==> src/rtl/ram_access_ctrl.sv <==
// Byte-addressed host port in front of a word-wide RAM.
// Partial stores become read-modify-write; out-of-range indices get an error response.
module ram_access_ctrl #(
  parameter int unsigned DEPTH = 32'd16777216
) (
  input  logic        clk,
  input  logic        rst,
  input  logic        req_valid,
  output logic        req_ready,
  input  logic        req_we,
  input  logic [31:0] req_addr,
  input  logic [31:0] req_wdata,
  input  logic [3:0]  req_be,
  output logic        resp_valid,
  output logic        resp_err,
  output logic [31:0] resp_rdata,
  output logic        ram_cen,
  output logic        ram_wen,
  output logic [31:0] ram_addr,
  output logic [31:0] ram_din,
  input  logic [31:0] ram_dout
);

  typedef enum logic [1:0] {
    IDLE,
    RD,
    WR,
    RESP
  } state_t;

  localparam logic [32:0] DEPTH_W = 33'(DEPTH);

  state_t      state;
  logic        we_q;
  logic [31:0] wdata_q;
  logic [3:0]  be_q;

  logic [29:0] idx;
  logic        oob;
  logic        is_err;
  logic        is_ld;
  logic        is_full;
  logic        is_nop;
  logic        unused_addr_lsb;

  assign idx = req_addr[31:2];
  assign unused_addr_lsb = ^req_addr[1:0];

  // Full 30-bit index compare, widened so DEPTH >= 2^30 still works.
  assign oob     = {3'b000, idx} >= DEPTH_W;
  assign is_err  = oob;
  assign is_ld   = !oob && !req_we;
  assign is_full = !oob && req_we && (req_be == 4'hF);
  assign is_nop  = !oob && req_we && (req_be == 4'h0);

  function automatic logic [31:0] merge(
    input logic [31:0] old,
    input logic [31:0] nw,
    input logic [3:0]  be
  );
    logic [31:0] r;
    for (int b = 0; b < 4; b++) begin
      r[8*b +: 8] = be[b] ? nw[8*b +: 8] : old[8*b +: 8];
    end
    return r;
  endfunction

  always_ff @(posedge clk or posedge rst) begin
    if (rst) begin
      state      <= IDLE;
      we_q       <= 1'b0;
      wdata_q    <= '0;
      be_q       <= '0;
      req_ready  <= 1'b1;
      resp_valid <= 1'b0;
      resp_err   <= 1'b0;
      resp_rdata <= '0;
      ram_cen    <= 1'b0;
      ram_wen    <= 1'b0;
      ram_addr   <= '0;
      ram_din    <= '0;
    end else begin
      unique case (state)
        IDLE: begin
          if (req_valid) begin
            we_q      <= req_we;
            wdata_q   <= req_wdata;
            be_q      <= req_be;
            ram_addr  <= {2'b00, idx};
            req_ready <= 1'b0;
            unique case (1'b1)
              is_err: begin
                state      <= RESP;
                resp_valid <= 1'b1;
                resp_err   <= 1'b1;
                resp_rdata <= '0;
              end
              is_ld: begin
                state   <= RD;
                ram_cen <= 1'b1;
                ram_wen <= 1'b0;
              end
              is_full: begin
                state   <= WR;
                ram_cen <= 1'b1;
                ram_wen <= 1'b1;
                ram_din <= req_wdata;
              end
              is_nop: begin
                state      <= RESP;
                resp_valid <= 1'b1;
                resp_err   <= 1'b0;
                resp_rdata <= '0;
              end
              default: begin
                state   <= RD;
                ram_cen <= 1'b1;
                ram_wen <= 1'b0;
              end
            endcase
          end
        end
        RD: begin
          if (!we_q) begin
            state      <= RESP;
            ram_cen    <= 1'b0;
            resp_valid <= 1'b1;
            resp_err   <= 1'b0;
            resp_rdata <= ram_dout;
          end else begin
            // Old word is merged here so WR only has to drive it.
            state   <= WR;
            ram_wen <= 1'b1;
            ram_din <= merge(ram_dout, wdata_q, be_q);
          end
        end
        WR: begin
          state      <= RESP;
          ram_cen    <= 1'b0;
          ram_wen    <= 1'b0;
          resp_valid <= 1'b1;
          resp_err   <= 1'b0;
          resp_rdata <= '0;
        end
        RESP: begin
          state      <= IDLE;
          resp_valid <= 1'b0;
          resp_err   <= 1'b0;
          resp_rdata <= '0;
          req_ready  <= 1'b1;
        end
      endcase
    end
  end

endmodule

==> config.mk <==
export PLATFORM = asap7
export DESIGN_NAME = ram_access_ctrl
export DESIGN_NICKNAME = d
export VERILOG_FILES = /design/src/rtl/ram_access_ctrl.sv
export SDC_FILE = /design/constraint.sdc
export NUM_CORES = 1
export LEC_CHECK = 0
export BUFFER_PORTS_ARGS = -buffer_cell BUFx2_ASAP7_75t_R
export CORE_MARGIN = 1
export CORE_UTILIZATION = 54
export CORNER = WC
export DETAILED_ROUTE_END_ITERATION = 6
export PLACE_DENSITY = 0.82
export RECOVER_POWER = 100
export SLEW_MARGIN = 15
export SYNTH_ARGS = -nofsm -noshare
export SYNTH_HDL_FRONTEND = slang
export SYNTH_SLANG_ARGS = --single-unit
==> constraint.sdc <==
# times in ps, capacitances in fF
create_clock -name clk -period 1580 [get_ports clk]
set_input_delay 474 -clock clk [delete_from_list [all_inputs] [get_ports clk]]
set_output_delay 474 -clock clk [all_outputs]
set_load 1 [all_outputs]
==> Word-level counts from Yosys, hierarchy flattened <==
Cells that the tools add are included.
{ "word_totals": {"ff_bits": 138, "output_inout_bits": 101} }
{ "classes": {"n_lt_le_gt_ge": 1, "eq_ne": 11, "reduce_logical": 18, "muxes": 33} }
{ "op_table": {"columns": ["cell", "count"], "rows": [
  ["$mux W32", 6],
  ["$pmux W32 S3", 1],
  ["$pmux W32 S2", 1],
  ["$mux W8", 4],
  ["$ge A30 B25 Y1 const B", 1],
  ["$ne A2 B2 Y1 const B", 6],
  ["$reduce_and A4 Y1", 3],
  ["$mux W1", 11],
  ["$pmux W1 S3", 3],
  ["$pmux W2 S4", 1],
  ["$pmux W1 S2", 3],
  ["$reduce_and A3 Y1", 2],
  ["$eq A2 B2 Y1 const B", 2],
  ["$eq A4 B4 Y1 const B", 1],
  ["$logic_not A4 Y1", 1],
  ["$pmux W1 S4", 1],
  ["$pmux W2 S2", 1],
  ["$reduce_and A2 Y1", 2],
  ["$reduce_bool A2 Y1", 2],
  ["$reduce_or A2 Y1", 2],
  ["$logic_and A1 B1 Y1", 3],
  ["$ne A3 B3 Y1 const B", 1],
  ["$reduce_bool A3 Y1", 1],
  ["$eq A2 B1 Y1 const B", 1],
  ["other kinds (3)", 3]
]} }

==> Depth between registers and ports, before layout <==
Gate-level depths: netlist of run 1.
{ "logic_depth": {"word_depth": 8, "mapped_depth": 8, "depth_no_buf": 5} }

==> Worst setup path before layout of run 1 <==
OpenSTA, ideal clock, no wires.
{ "synth_timing": {"path_type": "input port to flip-flop", "startpoint": "input req_we", "endpoint": "register ram_din[6]", "path_slack_ps": 811.2, "stages": 6, "arrival_ps": 734.9, "path_cell_list": "AND5x1 -> AND4x2 -> AO22x2 -> BUFx12f -> BUFx3 -> AO21x2"} }
{ "synth_via": {"elab_chain_cells": 4} }
{ "synth_lines": {"columns": ["element", "line", "source"], "rows": [
  ["from (decl)", "10", "input logic req_we,"],
  ["$logic_and A1 B1 Y1 (2 in a row)", "53", "assign is_full = !oob && req_we && (req_be == 4'hF);"],
  ["$ne A2 B2 Y1 (no source line)", null, null],
  ["$reduce_and A4 Y1 (no source line)", null, null],
  ["to (signal assigned)", "107", "ram_din <= req_wdata;"],
  ["to (signal assigned)", "134", "ram_din <= merge(ram_dout, wdata_q, be_q);"],
  ["to (decl)", "20", "output logic [31:0] ram_din,"]
]} }
Every way passes these cells.
A chain may end at the register's enable or synchronous reset.

==> Final worst setup path of run 1 <==
{ "layout_timing": {"startpoint": "input req_be[3]", "endpoint": "register ram_din[8]"} }
{ "layout_via": {"elab_chain_cells": 4} }
{ "layout_lines": {"columns": ["element", "line", "source"], "rows": [
  ["from (decl)", "13", "input logic [3:0] req_be,"],
  ["$eq A4 B4 Y1", "53", null],
  ["$logic_and A1 B1 Y1", "53", null],
  ["$ne A2 B2 Y1 (no source line)", null, null],
  ["$reduce_and A4 Y1 (no source line)", null, null]
]} }
Every way passes these cells.

==> results of run 1 <==
## where the power goes
| part | internal (mW) | total [mW] | switching, mW |
|---|---|---|---|
| combinational | 0.118 | 0.214 | 0.0943 |
| sequential | 0.137 | 0.159 | 0.0214 |
| clock | 0.0496 | 0.0798 | 0.0301 |
## cell type report
| cell class | count | share of cell area |
|---|---|---|
| Sequential cell | 138 | 0.421 |
| Multi-Input combinational cell | 395 | 0.304 |
| Timing Repair Buffer | 210 | 0.123 |
| Tie cell | 140 | 0.0492 |
| Clock buffer | 28 | 0.0394 |
| Inverter | 109 | 0.0386 |
| Tap cell | 98 | 0.0230 |
| Clock inverter | 4 | 0.00246 |
## worst paths after layout
path	startpoint	end	cells after the start
max in group asynchronous	rst	resp_rdata[20]	5
setup / recovery	req_be[3]	ram_din[8]	7
min in group asynchronous	rst	ram_addr[16]	2
setup reg to reg	state[0]	ram_din[8]	6
hold / removal	req_ready	req_ready	1
hold reg to reg	req_ready	req_ready	1
## cells by family (layout without fill, tap and decap cells)
family                 after synthesis  after routing
buffers and inverters              156            351
AO/OA/AOI/OAI                      243            243
AND/OR/NAND/NOR                    152            152
other                                2            140
flip-flops                         138            138
## sequential cells by signal, indices dropped and copies added (netlist names)
signal / count
resp_valid: 1
ram_cen: 1
state: 2
wdata_q: 32
ram_din: 32
ram_addr: 30
ram_wen: 1
we_q: 1
resp_rdata: 32
req_ready: 1
resp_err: 1
be_q: 4
## routing by layer
metal	global-route usage	wire (um)	vias up
M7	0	0	-
M6	0	0	0
M5	0.0415	114	0
M4	0.0482	273	129
M3	0.204	996	526
M2	0.235	720	3917
M1	-	-	2721
## cell usage in the layout, fill, tap and decap left out
master	n
BUFx2	215
DFFASRHQNx1	138
TIEHIx1	138
INVx1	108
OA21x2	102
AO21x1	80
NAND2x1	71
NOR2x1	36
OR2x2	35
OA211x2	34
AO21x2	20
BUFx10	20
INVx3	4
AND2x2	3
AND3x1	3
OAI21x1	3
TIELOx1	2
BUFx8	2
AND5x1	1
AND4x1	1
OR5x1	1
AO31x2	1
AO22x1	1
OR3x1	1
AO221x1	1
AO32x1	1
BUFx4	1
INVx4	1
## worst max-delay path: stages
cell and delay (ps):
BUFx2 24, AND5x1 61, AND4x1 61, AO22x1 218, BUFx2 182, NOR2x1 46
AO21x2 46
==> metrics.txt, run 1 <==
synth top area cells DFFASRHQNx1 53%, OA21x2 10%, AO21x1 7.1%; final design utilization 0.696; synthesized instance count between 600 and 700; total leakage power between 1000 and 1500 nW; largest net degree at the start of global routing 57; worst vdd ir ~0.0011 V; Simple-Gate Fraction of Synth Area 0.135; Design Power 0.452 mW; Setup violations, final 0; DR iter-0 viols 150; Rel. slew slack -1.07; failing checks slew limit; Commonest cells post-synth 138 x DFFASRHQNx1, 108 x INVx1, 102 x OA21x2; final worst-path cycle share 0.650; ys flop type DFFASRHQNx1; PwrDens 3630 nW/um2; Vias 7,293; vias in the first global route around 6,800; mapped cell area approximately 99 um2; sequential share of the synthesized area 0.527; most common cell in the netlist DFFASRHQNx1; layout cell share with drive strength beyond 1 0.428; crit path DAT between 1000 and 1500 ps; FMAX 974 MHz; Storage cell area between 50 and 60 um2; gr usage total 0.107; Crit Path Category input pin to flop; vias per inst between 6 and 7; Initial Utilization 0.556; Congestion Overflow GR 0; placed insts approximately 1,100; fraction of registers with async set/reset 1.00; Least-Margin Pin Slew between 600 and 700 ps; Worst setup SP type input pin; Core Footprint between 150 and 200 um2; CP max FO 33; area post-placement roughly 120 um2; post-place setup slack between 500 and 600 ps; H-tree Lvls 4; I/O Pins 205; final worst path period need a little over 1000 ps; Final Max Tran Viols roughly 190; area grow syn2layout 25.3%; hold_buf cts 0; Worst EP required 1680 ps; RSZ-0062 raised after global routing no; Antenna Nets Post-Route 0; hold_ws 84.0 ps; CTS tree done; GPL Wtd Cong 0.546; r2r setup slk 779 ps; Die Width ~16 um; Layout fillers 997; post-synthesis sequential element count approximately 140; final cell count without fillers about 1,100; largest family of logic cells by synthesized area compound AO/OA/AOI/OAI gates; DIE AREA 242 um2; drt total wl approximately 2100 um; first-pass GRT wire length ~3400 um; Rows just under 50; area of the multi-input gates roughly 38 um2; Synth area leader DFFASRHQNx1; max_cap viols 0; setup ws final 553 ps; final number of hold-violating endpoints 0; area fraction of the dominant cell type after synthesis 0.527; PortBufs 200; final instance area about 120 um2; CTS Buf Count 17; post-synthesis compound-gate area fraction 0.246; Syn. warnings 1; Clock Sinks around 140; Clk Tree Root Cell BUFx4; drc violations 0; Gates resized, CTS repair 0; clk buf depth 2; routed length per placed instance about 1.9 um; Avg Cell Area, Syn around 0.14 um2; post-synthesis xor/xnor area fraction 0; count of cell types in the netlist 27; Net count, final ~1,100; Clk pin slew, worst setup/hold paths between 20 and 25 ps; fraction of the mapped netlist area in adder cells 0; Worst Clk Skew slightly above 7 ps; post-CTS setup buffers 0; worst-skew pair later-pin latency around 120 ps; die height roughly 16 um; Initial DRT Pass Iterations 4; setup TNS after final layout 0 ps; Setup crit end kind flop; status finished with violations; number of antenna diodes 0; hpwl dp 1500 um; hold crit path type flop to flop
No activity file was read; power rests on OpenSTA's default activity.
==> run 2, diff against run 1 <==
==> constraint.sdc (replaced) <==
# times in ps, capacitances in fF
create_clock -name clk -period 970 [get_ports clk]
set_input_delay 291 -clock clk [delete_from_list [all_inputs] [get_ports clk]]
set_output_delay 291 -clock clk [all_outputs]
set_load 1 [all_outputs]
==> metrics.txt, run 2 (synthesis results as in run 1) <==
status finished with violations (unchanged); failing checks slew limit (unchanged); Clk pin slew, worst setup/hold paths 22 ps (about the same); vias in the first global route 6,798 (was 6,836); max_cap viols 0 (unchanged); Hold EP req_ready (unchanged); Initial DRT Pass Iterations 4 (unchanged); Setup crit end kind flop (unchanged); Core Footprint 179 um2 (unchanged); worst vdd ir 0.00175 V (was 0.00111 V); DIE AREA 242 um2 (unchanged); CP max stage delay 188 ps (was 218 ps); cell internal pwr 0.493 mW (was 0.305 mW); CTS Buf Count 17 (unchanged); crit path DAT 862 ps (was 1128 ps); critical path cell sequence BUFx2, AND5x1, AND4x1, AO22x1, BUFx2, NOR2x1, AO21x2 (unchanged); Seq pwr share 0.351 (about the same); Layout fillers 964 (was 997); Vias 7,356 (was 7,293); FF-to-FF Start state[0] (unchanged); sw frac 0.328 (was 0.323); total leakage power 1160 nW (about the same); RSZ-0062 raised after global routing no (unchanged); final number of hold-violating endpoints 0 (unchanged); area grow syn2layout 25.4% (was 25.3%); M2 layer wirelength in the final routing 722 um (was 720 um); CTS tree done (unchanged); die height 15.6 um (unchanged); hpwl dp 1490 um (was 1500 um); Least-Margin Pin Slew 383 ps (was 663 ps); routed length per placed instance 1.88 um (about the same); cell depth of the worst min-delay path 1 (unchanged); Clock Sinks 138 (unchanged); I/O Pins 205 (unchanged); Rel. slew slack -0.197 (was -1.07); Setup violations, final 0 (unchanged); min-delay src req_ready (unchanged); GPL Wtd Cong 0.553 (was 0.546); Initial Utilization 0.556 (unchanged); number of antenna diodes 0 (unchanged); Top Metal Used M5 (unchanged); commonest non-fill, non-tap cells in the layout 211 x BUFx2, 138 x DFFASRHQNx1, 138 x TIEHIx1 (was 215 x BUFx2, 138 x DFFASRHQNx1, 138 x TIEHIx1); vias per inst 6.56 (was 6.50); post-CTS setup buffers 0 (unchanged); M4 routed WL 279 um (was 273 um); area of the multi-input gates 37.8 um2 (unchanged); PwrDens 5910 nW/um2 (was 3630 nW/um2); first-pass GRT wire length 3320 um (was 3360 um); hold crit path type flop to flop (unchanged); Worst EP required 1072 ps (was 1680 ps); FMAX 1320 MHz; Worst Clk Skew 7.54 ps (was 7.26 ps); PortBufs 200 (unchanged); final design utilization 0.697 (was 0.696); r2r setup slk 251 ps (was 779 ps); M3 wire len 986 um (was 996 um); reg2reg path depth 6 (unchanged); drt total wl 2110 um (was 2100 um); layout cell share with drive strength beyond 1 0.429 (was 0.428); H-tree Lvls 4 (unchanged); DR iter-0 viols 176 (was 150); commonest non-fill, non-tap cell in the layout BUFx2 (unchanged); Net count, final 1,116 (was 1,115); Worst setup SP type input pin (unchanged); Crit Path Category input pin to flop (unchanged); Die Width 15.6 um (unchanged); Antenna Nets Post-Route 0 (unchanged); final worst-path cycle share 0.784; hold_buf cts 0 (unchanged); NetSw 0.241 mW (was 0.146 mW); Gates resized, CTS repair 0 (unchanged); Clock Power Share 0.176 (about the same); Rows 49 (unchanged); largest net degree at the start of global routing 70 (was 57); final worst path period need 760 ps; Storage cell area 52.3 um2 (unchanged); Congestion Overflow GR 0 (unchanged); Clk Tree Root Cell BUFx4 (unchanged); CP max FO 27 (was 33); Final Max Tran Viols 140 (was 194); Critical-path top delay cell AO22x1 (unchanged); top flop regs ram_din (32), resp_rdata (32), wdata_q (32) (unchanged); Top cell by count, worst path BUFx2 (unchanged); clk buf depth 2 (unchanged); drc violations 0 (unchanged); worst-skew pair later-pin latency 122 ps (was 121 ps); combinational power share 0.473 (was 0.472); worst r2r dst ram_din[10] (was ram_din[8]); setup TNS after final layout 0 ps (unchanged); gr usage total 0.106 (was 0.107)
==> run 2: worst max-delay path by stage <==
stage,start,to,slack [ps],depth (start not counted)
3_5_place_dp,req_be[2],ram_din[25],246,7
5_1_grt,req_be[2],ram_din[10],203,7
6_report,req_be[2],ram_din[10],210,7
4_1_cts,req_be[2],ram_din[25],362,7
2_1_floorplan,rst,req_ready,258,1
3_3_place_gp,req_be[2],ram_din[25],244,7
==> run 2: critical path, delay by kind of cell <==
family | cells | cell delay, ps
buffers and inverters | 2 | 171
AND/OR/NAND/NOR | 3 | 160
AO/OA/AOI/OAI | 2 | 233
==> run 2: power groups by stage <==
stage / Clock (mW) / Sequential, mW / Combinational [mW]
floorplan: 0 / 0.254 / 0.285
global placement: 0 / 0.259 / 0.344
detailed placement: 0 / 0.260 / 0.347
CTS: 0.131 / 0.258 / 0.349
global route: 0.135 / 0.261 / 0.366
finish: 0.130 / 0.258 / 0.348
==> run 2: per-stage QoR <==
stage	power, mW	setup WS (ps)	area [um2]	hold WS, ps	std cells
floorplan	0.540	258	105	79.3	829
global placement	0.603	244	119	82.2	1089
detailed placement	0.608	246	119	83.4	1089
CTS	0.738	362	125	83.5	1120
global route	0.763	203	124	88.5	1122
finish	0.736	210	124	82.7	1122
==> run 2: cell type report <==
type                    count  share of cell area
multi-input cells         395               0.303
clock inverters             8             0.00562
repair buffers            211               0.124
well taps                  98              0.0230
clock buffers              23              0.0360
flip-flops and latches    138               0.420
inverters                 109              0.0390
tie cells                 140              0.0492
==> run 2: routing by layer <==
metal  global-route usage  vias up
M7                      0        -
M5                 0.0423        0
M2                  0.233     3913
M1                      -     2722
M6                      0        0
M3                  0.199      590
M4                 0.0508      131
